==> src/rtl/mc_pkg.sv <==
// rtl/mc_pkg.sv - shared constants, state and unit-select types for the multi-cycle stall controller
package mc_pkg;

  localparam int M_EXT_BIT = 4;
  localparam int DIV_BIT   = 2;

  typedef enum logic [1:0] {
    ST_IDLE = 2'd0,
    ST_BUSY = 2'd1,
    ST_DONE = 2'd2
  } mc_state_e;

  typedef enum logic {
    UNIT_DIV = 1'b0,
    UNIT_MUL = 1'b1
  } unit_sel_e;

  function automatic int lat_max(input int a, input int b);
    return (a > b) ? a : b;
  endfunction

endpackage

==> src/rtl/multicycle_stall_ctrl_if.sv <==
// rtl/multicycle_stall_ctrl_if.sv - EX-stage decode inputs and stall/sequencing outputs of the controller
interface multicycle_stall_ctrl_if;
  logic [4:0]  AluControlPort;
  logic        ex_valid_i;
  logic        flush_i;
  logic        stall_o;
  logic        op_start_o;
  logic        unit_sel_o;
  logic        result_valid_o;
  logic        div_aresetn_o;
  logic        busy_o;
  logic [31:0] stall_cycles_o;

  modport master (
    output AluControlPort, ex_valid_i, flush_i,
    input  stall_o, op_start_o, unit_sel_o, result_valid_o, div_aresetn_o, busy_o, stall_cycles_o
  );

  modport slave (
    input  AluControlPort, ex_valid_i, flush_i,
    output stall_o, op_start_o, unit_sel_o, result_valid_o, div_aresetn_o, busy_o, stall_cycles_o
  );
endinterface

==> src/rtl/mc_latency_counter.sv <==
// rtl/mc_latency_counter.sv - loadable down-counter with one/zero flags; load wins over decrement
module mc_latency_counter #(
  parameter int CNT_W = 4
) (
  input  logic             clk,
  input  logic             rst_n,
  input  logic             load,
  input  logic [CNT_W-1:0] load_val,
  input  logic             dec,
  output logic [CNT_W-1:0] cnt,
  output logic             is_one,
  output logic             is_zero
);

  logic [CNT_W-1:0] cnt_q;

  always_ff @(posedge clk or negedge rst_n) begin
    if (!rst_n) begin
      cnt_q <= '0;
    end else if (load) begin
      cnt_q <= load_val;
    end else if (dec && (cnt_q != '0)) begin
      // never wraps below zero; the FSM treats a zero count in BUSY as an abort
      cnt_q <= cnt_q - CNT_W'(1);
    end
  end

  assign cnt     = cnt_q;
  assign is_one  = (cnt_q == CNT_W'(1));
  assign is_zero = (cnt_q == '0);

endmodule

==> src/rtl/multicycle_stall_ctrl.sv <==
// rtl/multicycle_stall_ctrl.sv - freezes IF/ID/EX for the latency of DIV/REM (optionally MUL) and sequences the unit
// Optional stall-cycle performance counter enabled by defining MC_STALL_PERF_EN.
module multicycle_stall_ctrl
  import mc_pkg::*;
#(
  parameter int DIV_LATENCY    = 9,
  parameter int MUL_LATENCY    = 3,
  parameter int MUL_MULTICYCLE = 0
) (
  input  logic                   clk,
  input  logic                   aresetn,
  multicycle_stall_ctrl_if.slave bus
);

  localparam int   CNT_W        = $clog2(lat_max(DIV_LATENCY, MUL_LATENCY) + 1);
  localparam logic MUL_MC_EN    = (MUL_MULTICYCLE != 0);
  localparam logic DIV_LAT_ONE  = (DIV_LATENCY == 1);
  localparam logic MUL_LAT_ONE  = (MUL_LATENCY == 1);

  logic [4:0]       alu;
  logic             is_div;
  logic             mc_op;
  logic             lat_one;
  logic [CNT_W-1:0] lat_m1;
  logic             unused_alu;

  assign alu        = bus.AluControlPort;
  assign is_div     = alu[DIV_BIT];
  assign mc_op      = bus.ex_valid_i & alu[M_EXT_BIT] & (is_div | MUL_MC_EN);
  assign lat_one    = is_div ? DIV_LAT_ONE : MUL_LAT_ONE;
  assign lat_m1     = is_div ? CNT_W'(DIV_LATENCY - 1) : CNT_W'(MUL_LATENCY - 1);
  assign unused_alu = ^{alu[3], alu[1:0]};

  mc_state_e        state_q, state_d;
  unit_sel_e        unit_sel_q;
  logic             result_valid_q;
  logic             div_aresetn_q;
  logic             stall;
  logic             start;
  logic             cnt_load;
  logic             cnt_dec;
  logic [CNT_W-1:0] cnt;
  logic             cnt_one;
  logic             cnt_zero;
  logic             div_end;

  mc_latency_counter #(
    .CNT_W (CNT_W)
  ) u_cnt (
    .clk      (clk),
    .rst_n    (aresetn),
    .load     (cnt_load),
    .load_val (lat_m1),
    .dec      (cnt_dec),
    .cnt      (cnt),
    .is_one   (cnt_one),
    .is_zero  (cnt_zero)
  );

  always_comb begin
    state_d  = state_q;
    stall    = 1'b0;
    start    = 1'b0;
    cnt_load = 1'b0;
    cnt_dec  = 1'b0;
    case (state_q)
      ST_IDLE: begin
        if (mc_op && !bus.flush_i) begin
          stall    = 1'b1;
          start    = 1'b1;
          cnt_load = 1'b1;
          state_d  = lat_one ? ST_DONE : ST_BUSY;
        end
      end
      ST_BUSY: begin
        stall = 1'b1;
        if (bus.flush_i || cnt_zero) begin
          state_d = ST_IDLE;
        end else begin
          cnt_dec = 1'b1;
          if (cnt_one) state_d = ST_DONE;
        end
      end
      // the finished op is still visible in EX here; it must not retrigger
      ST_DONE: state_d = ST_IDLE;
      default: state_d = ST_IDLE;
    endcase
  end

  assign div_end = (unit_sel_q == UNIT_DIV) &&
                   ((state_q == ST_DONE) || ((state_q == ST_BUSY) && bus.flush_i));

  always_ff @(posedge clk or negedge aresetn) begin
    if (!aresetn) begin
      state_q        <= ST_IDLE;
      unit_sel_q     <= UNIT_DIV;
      result_valid_q <= 1'b0;
      div_aresetn_q  <= 1'b0;
    end else begin
      state_q        <= state_d;
      result_valid_q <= (state_d == ST_DONE);
      div_aresetn_q  <= ~div_end;
      if (start) unit_sel_q <= is_div ? UNIT_DIV : UNIT_MUL;
    end
  end

  // combinational outputs are masked by reset so every output shows its reset value immediately
  assign bus.stall_o        = stall & aresetn;
  assign bus.op_start_o     = start & aresetn;
  assign bus.unit_sel_o     = unit_sel_q;
  assign bus.result_valid_o = result_valid_q;
  assign bus.div_aresetn_o  = div_aresetn_q;
  assign bus.busy_o         = (state_q != ST_IDLE);

`ifdef MC_STALL_PERF_EN
  logic [31:0] perf_q;

  always_ff @(posedge clk or negedge aresetn) begin
    if (!aresetn) begin
      perf_q <= 32'd0;
    end else if (bus.stall_o && (perf_q != 32'hFFFF_FFFF)) begin
      perf_q <= perf_q + 32'd1;
    end
  end

  assign bus.stall_cycles_o = perf_q;
`else
  assign bus.stall_cycles_o = 32'd0;
`endif

endmodule
==> src/flat_wrapper.sv <==
// flat-port wrapper written by rule: the top's interface ports become plain ports
module multicycle_stall_ctrl_flat import mc_pkg::*;
#(
  parameter int DIV_LATENCY    = 9,
  parameter int MUL_LATENCY    = 3,
  parameter int MUL_MULTICYCLE = 0
)
  (clk, aresetn, bus_AluControlPort, bus_ex_valid_i, bus_flush_i, bus_stall_o, bus_op_start_o, bus_unit_sel_o, bus_result_valid_o, bus_div_aresetn_o, bus_busy_o, bus_stall_cycles_o);
  multicycle_stall_ctrl_if bus_i ();
  input  logic clk;
  input  logic aresetn;
  input wire logic [$bits(bus_i.AluControlPort)-1:0] bus_AluControlPort;
  input wire logic [$bits(bus_i.ex_valid_i)-1:0] bus_ex_valid_i;
  input wire logic [$bits(bus_i.flush_i)-1:0] bus_flush_i;
  output wire logic [$bits(bus_i.stall_o)-1:0] bus_stall_o;
  output wire logic [$bits(bus_i.op_start_o)-1:0] bus_op_start_o;
  output wire logic [$bits(bus_i.unit_sel_o)-1:0] bus_unit_sel_o;
  output wire logic [$bits(bus_i.result_valid_o)-1:0] bus_result_valid_o;
  output wire logic [$bits(bus_i.div_aresetn_o)-1:0] bus_div_aresetn_o;
  output wire logic [$bits(bus_i.busy_o)-1:0] bus_busy_o;
  output wire logic [$bits(bus_i.stall_cycles_o)-1:0] bus_stall_cycles_o;
  assign bus_i.AluControlPort = bus_AluControlPort;
  assign bus_i.ex_valid_i = bus_ex_valid_i;
  assign bus_i.flush_i = bus_flush_i;
  assign bus_stall_o = bus_i.stall_o;
  assign bus_op_start_o = bus_i.op_start_o;
  assign bus_unit_sel_o = bus_i.unit_sel_o;
  assign bus_result_valid_o = bus_i.result_valid_o;
  assign bus_div_aresetn_o = bus_i.div_aresetn_o;
  assign bus_busy_o = bus_i.busy_o;
  assign bus_stall_cycles_o = bus_i.stall_cycles_o;
  multicycle_stall_ctrl #(.DIV_LATENCY(DIV_LATENCY), .MUL_LATENCY(MUL_LATENCY), .MUL_MULTICYCLE(MUL_MULTICYCLE)) u_core (.clk(clk), .aresetn(aresetn), .bus(bus_i));
endmodule
==> config.mk <==
export PLATFORM = asap7
export DESIGN_NAME = multicycle_stall_ctrl_flat
export DESIGN_NICKNAME = d
export VERILOG_FILES = /design/src/rtl/mc_pkg.sv /design/src/rtl/multicycle_stall_ctrl_if.sv /design/src/rtl/mc_latency_counter.sv /design/src/rtl/multicycle_stall_ctrl.sv /design/src/flat_wrapper.sv
export SDC_FILE = /design/constraint.sdc
export NUM_CORES = 1
export LEC_CHECK = 0
export ABC_AREA = 1
export BUFFER_PORTS_ARGS = -buffer_cell BUFx4_ASAP7_75t_R
export CORE_MARGIN = 1
export CORE_UTILIZATION = 49
export CORNER = TC
export DETAILED_ROUTE_END_ITERATION = 8
export HOLD_SLACK_MARGIN = 2.0
export PLACE_DENSITY = 0.92
export SKIP_CTS_REPAIR_TIMING = 1
export SLEW_MARGIN = 20
export SYNTH_ARGS = -nofsm -noshare
export SYNTH_HDL_FRONTEND = slang
export SYNTH_HIERARCHICAL = 1
export SYNTH_MINIMUM_KEEP_SIZE = 0
export SYNTH_SLANG_ARGS = --single-unit
==> constraint.sdc <==
# times in ps, capacitances in fF
create_clock -name clk -period 630 [get_ports clk]
set_input_delay 0 -clock clk [delete_from_list [all_inputs] [get_ports clk]]
set_output_delay 0 -clock clk [all_outputs]
set_load 2 [all_outputs]
==> metrics.txt, run 1 <==
DR DRC count 0; min Tclk post-route 284 ps; Max Cap Viol 0; kind of critical path reg2reg; Sum Neg Setup Slack 0 ps; min-delay worst type in2reg; Pins Over Slew Limit 0; Max VDD drop 1.32 mV; Sw Ratio 44.5%; Die Area 45.3 um^2; Die X 6.73 um; Vias 696; max frequency 3520 MHz; drt total wl 161 um; Mapped Cells 100; Worst-Margin Slew 79.4 ps; drt wl/cell 1.02 um; crit path capture type flop; vias in the first global route 657; Inserted Diodes 0; commonest non-fill, non-tap cell in the layout TIELOx1; site row count 17; status complete, no violations; fraction of layout cells with a size suffix above 1 27.4%; core area 21.6 um^2; Critical Path AT 302 ps; post-route ant nets 0; Final setup viols 0; Area Overhead vs Synth 16.4%; combinational power share 50.1%; clk sink count 8; most frequent cells in the layout TIELOx1 (34), BUFx4 (11), INVx1 (11); Post-Syn Area per Cell 0.109 um^2; Pwr Density 5280 nW/um^2; CTS tree built; Internal 0.0373 mW; DR pass1 iterations 2; total CTS buffers 3; final core utilization 59.1%; Psw 0.0300 mW; final cell count without fillers 158; Initial Util 50.8%; vias per inst 4.41; Layout Skew 2.13 ps; synthesized area 11.0 um^2; Clock Path Buffers 2; required time of the critical path 648 ps; unrepaired setup endpoints after global routing no; nets@finish 135; total global routing overflow 0; relative slew slack 75.2%; FILL cells 140; final worst setup slack 346 ps; Clk pwr share 14.4%; Pleak 8.45 nW; later-pin clock latency in the skew report 37 ps; pin count of the biggest net entering global routing 10; clock root cell BUFx2; DP HPWL 144 um; Ports 47; GP Congestion 0.473; synth warn 34; part of the cycle the worst path needs 45.1%; pre-CTS WS 342 ps; CP Launch Type flop; Fin. Hold Viols 0; crit-path max FO 8; Total GRT Usage 4.52%; Placed Cells 151; register share of total power 35.5%; Worst-path clk slew 15 ps; CTS H-tree lvls 1; Die Ht 6.73 um; PortBufs 11; first-pass GRT wire length 256 um; Initial DRC Count 5
-- flip-flops by register name (all words and copies together), names as in the netlist --
name / flops
u_core/u_cnt/cnt: 4
u_core/state_q: 1
u_core/bus.unit_sel_o: 1
u_core/bus.result_valid_o: 1
u_core/bus.div_aresetn_o: 1
-- path summary, 6_finish.rpt --
check	slack (ps)	depth (start not counted)	startpoint	to
hold / removal	8	4	bus_AluControlPort[2]	u_core/u_cnt/cnt[3]
hold reg to reg	67	1	u_core/state_q[0]	u_core/bus.div_aresetn_o
setup / recovery	346	8	u_core/state_q[0]	u_core/u_cnt/cnt[3]
setup reg to reg	346	8	u_core/state_q[0]	u_core/u_cnt/cnt[3]
max in group asynchronous	602	4	aresetn	u_core/u_cnt/cnt[3]
min in group asynchronous	12	4	aresetn	u_core/bus.unit_sel_o
-- metal layers --
layer / GRT usage [%] / vias up / wire length [um]
M3: 6.81 / 55 / 62
M7: 0 / - / 0
M6: 0 / 0 / 0
M2: 8.86 / 338 / 49
M4: 3.11 / 29 / 26
M5: 4.18 / 0 / 22
M1: - / 274 / -
-- power groups by stage --
stage | Sequential (mW) | Combinational, mW | Clock (mW)
3_5_place_dp | 0.0242 | 0.0333 | 0
4_1_cts | 0.0240 | 0.0333 | 0.00990
3_3_place_gp | 0.0240 | 0.0328 | 0
2_1_floorplan | 0.0237 | 0.0330 | 0
5_1_grt | 0.0243 | 0.0357 | 0.0107
6_report | 0.0239 | 0.0338 | 0.00969
-- layout make-up --
cell class              count  area [um^2]  area share [%]
multi-input cells          41         4.52            35.5
tie cells                  42         1.84            14.4
repair buffers             15         1.41            11.1
clock buffers               3        0.219            1.72
flip-flops and latches      8         3.03            23.8
inverters                  15        0.729            5.72
well taps                  34        0.991            7.78
-- through the flow --
stage	instance area (um^2)	power (mW)	hold slack [ps]
3_3_place_gp	12.2	0.0569	2.19
4_1_cts	12.5	0.0672	-39.7
2_1_floorplan	12.7	0.0567	-21.2
6_report	12.7	0.0673	7.56
5_1_grt	12.7	0.0706	7.22
3_5_place_dp	12.2	0.0576	2.47
-- worst max-delay path: stages, from the launching register on --
cell and delay (ps):
DFFASRHQNx1 77, NAND2x2 28, NOR2x2 17, NAND2x2 20, INVx1 40, INVx3 28
NOR2x1 14, AO21x1 25, AOI21x1 13
Power figures use the tool's default switching activity.
==> inputs of run 2 (changes only) <==
--- a/config.mk
+++ b/config.mk
@@ -8,11 +8,11 @@
 export ABC_AREA = 1
 export BUFFER_PORTS_ARGS = -buffer_cell BUFx4_ASAP7_75t_R
 export CORE_MARGIN = 1
-export CORE_UTILIZATION = 49
+export CORE_UTILIZATION = 45
 export CORNER = TC
 export DETAILED_ROUTE_END_ITERATION = 8
 export HOLD_SLACK_MARGIN = 2.0
-export PLACE_DENSITY = 0.92
+export PLACE_DENSITY = 0.87
 export SKIP_CTS_REPAIR_TIMING = 1
 export SLEW_MARGIN = 20
 export SYNTH_ARGS = -nofsm -noshare
==> constraint.sdc (replaced) <==
# times in ps, capacitances in fF
create_clock -name clk -period 300 [get_ports clk]
set_input_delay 0 -clock clk [delete_from_list [all_inputs] [get_ports clk]]
set_output_delay 0 -clock clk [all_outputs]
set_load 2 [all_outputs]
==> metrics.txt, run 2 (synthesized netlist as in run 1, its figures left out) <==
Top Metal Used M5; vias per inst 4.52 (+2.6%); CTS tree built; Area Overhead vs Synth 18.0%; later-pin clock latency in the skew report 38 ps (about the same); Most Frequent Cell on Critical Path NOR2x1; CTS H-tree lvls 1 (unchanged); Clock Path Buffers 2 (unchanged); Ports 47 (unchanged); drt wl/cell 1.13 um (+11%); wire length on M2 66 um (+35%); number of flip-flops in the largest register 4 (unchanged); drt total wl 181 um (+12%); relative slew slack 82.5% (+7.3 points); Reg area 3.03 um^2 (unchanged); Initial Util 49.1% (-1.7 points); Max VDD drop 3.22 mV (+140%); FILL cells 140 (unchanged); Critical Path AT 287 ps (-16 ps); crit-path max FO 4 (-4); Layout Skew 2.54 ps (+0.417 ps); Sw Ratio 44.2% (-0.38 points); Worst-path clk slew 15 ps (about the same); DP HPWL 159 um (+10%); DR pass1 iterations 1 (-1); M4 wire length 16 um (-38%); GP Congestion 0.465 (-1.7%); Pins Over Slew Limit 0 (unchanged); commonest non-fill, non-tap cell in the layout TIELOx1; PortBufs 11 (unchanged); slowest stage cell, crit path DFFASRHQNx1; Max Cap Viol 0 (unchanged); Die Ht 6.93 um (+3.0%); Sum Neg Setup Slack 0 ps (unchanged); Pleak 8.73 nW (+3.4%); unrepaired setup endpoints after global routing no; clock root cell BUFx2; total global routing overflow 0 (unchanged); combinational power share 51.5% (+1.4 points); Fin. Hold Viols 0 (unchanged); total CTS buffers 3 (unchanged); Total GRT Usage 4.77% (+0.25 points); max frequency 3750 MHz (+6.4%); register share of total power 34.3% (-1.2 points); most frequent cells in the layout TIELOx1 (34), BUFx4 (11), INVx1 (11); Internal 0.0814 mW (+120%); vias in the first global route 682 (+3.8%); Die Area 48.1 um^2 (+6.2%); first-pass GRT wire length 290 um (+13%); Final setup viols 0 (unchanged); status complete, no violations; crit path buf inv count 2 (unchanged); min Tclk post-route 267 ps (-17.2 ps); post-route ant nets 0 (unchanged); core area 22.3 um^2 (+3.4%); CP Launch Type flop; Psw 0.0644 mW (+110%); nets@finish 137 (+1.5%); area of the multi-input gates 4.52 um^2 (unchanged); Vias 723 (+3.9%); clk sink count 8 (unchanged); site row count 17 (unchanged); min-delay worst type in2reg; pin count of the biggest net entering global routing 10 (unchanged); Pwr Density 11,300 nW/um^2 (+110%); part of the cycle the worst path needs 89.0% (+44 points); Clk pwr share 14.3% (about the same); M3 WL post-DR 85 um (+37%); required time of the critical path 320 ps (-328 ps); Die X 6.93 um (+3.0%); Initial DRC Count 0 (-5); crit path capture type flop; Inserted Diodes 0 (unchanged); fraction of layout cells with a size suffix above 1 28.6% (+1.2 points); slowest stage delay, CP 75 ps (about the same); kind of critical path reg2reg; Power, Total 0.146 mW (+120%); Worst-Margin Slew 56.0 ps (-23.4 ps); DR DRC count 0 (unchanged); Crit path max-delay family simple AND/OR/NAND/NOR gates; Cell Chain, Critical Path NAND2x1, NOR2x1, NOR2x1, NAND2x1, INVx1, INVx1, AOI21x1, NOR2x1, OAI21x1
## run 2: changes by cell type in the layout (fill, tap and decap cells not counted), sizes merged
| cell | change |
|---|---|
| BUF | +2 |
## run 2: power by group through the flow
stage / sequential [mW] / clock [mW] / combinational, mW
after floorplan: 0.0497 / 0 / 0.0693
after global placement: 0.0505 / 0 / 0.0727
after detailed placement: 0.0507 / 0 / 0.0738
after CTS: 0.0501 / 0.0215 / 0.0740
after global routing: 0.0507 / 0.0231 / 0.0793
final: 0.0500 / 0.0208 / 0.0750
## run 2: layout make-up
cell class,instances,share of cell area [%]
Sequential cell,8,23.5
Inverter,15,5.64
Clock buffer,3,1.69
Timing Repair Buffer,17,12.3
Multi-Input combinational cell,41,35.0
Tap cell,34,7.67
Tie cell,42,14.2
## run 2: worst paths after layout
kind	slack, ps	cells past startpoint	endpoint	start
max in group asynchronous	272	4	u_core/bus.result_valid_o	aresetn
max reg2reg	33	9	u_core/u_cnt/cnt[1]	u_core/u_cnt/cnt[2]
min in group asynchronous	12	4	u_core/bus.unit_sel_o	aresetn
min reg2reg	67	1	u_core/u_cnt/cnt[2]	u_core/u_cnt/cnt[2]
min	7	4	u_core/u_cnt/cnt[3]	bus_AluControlPort[2]
max	33	9	u_core/u_cnt/cnt[1]	u_core/u_cnt/cnt[2]
## run 2: worst min-delay path, delay by kind of cell
kind                   cells  cell delay, ps
AO/OA/AOI/OAI              2              23
AND/OR/NAND/NOR            1              11
buffers and inverters      1              24
## run 2: metal layers
metal	GRT usage (%)	up-vias
M1	-	278
M2	9.79	357
M3	8.65	61
M4	2.32	27
M5	2.80	0
M6	0	0
M7	0	-
## run 2: stage by stage
step           setup WS (ps)  instances  cell area, um^2  hold WS (ps)  utilization (%)
2_1_floorplan           36.8        139             12.7         -21.2                -
3_3_place_gp            31.6        153             12.4          2.29             55.6
3_5_place_dp            27.7        153             12.4          2.55             55.6
4_1_cts                 31.3        156             12.6         -41.3             56.6
5_1_grt                 16.6        160             12.9          3.86             57.9
6_report                33.1        160             12.9          6.60             57.9
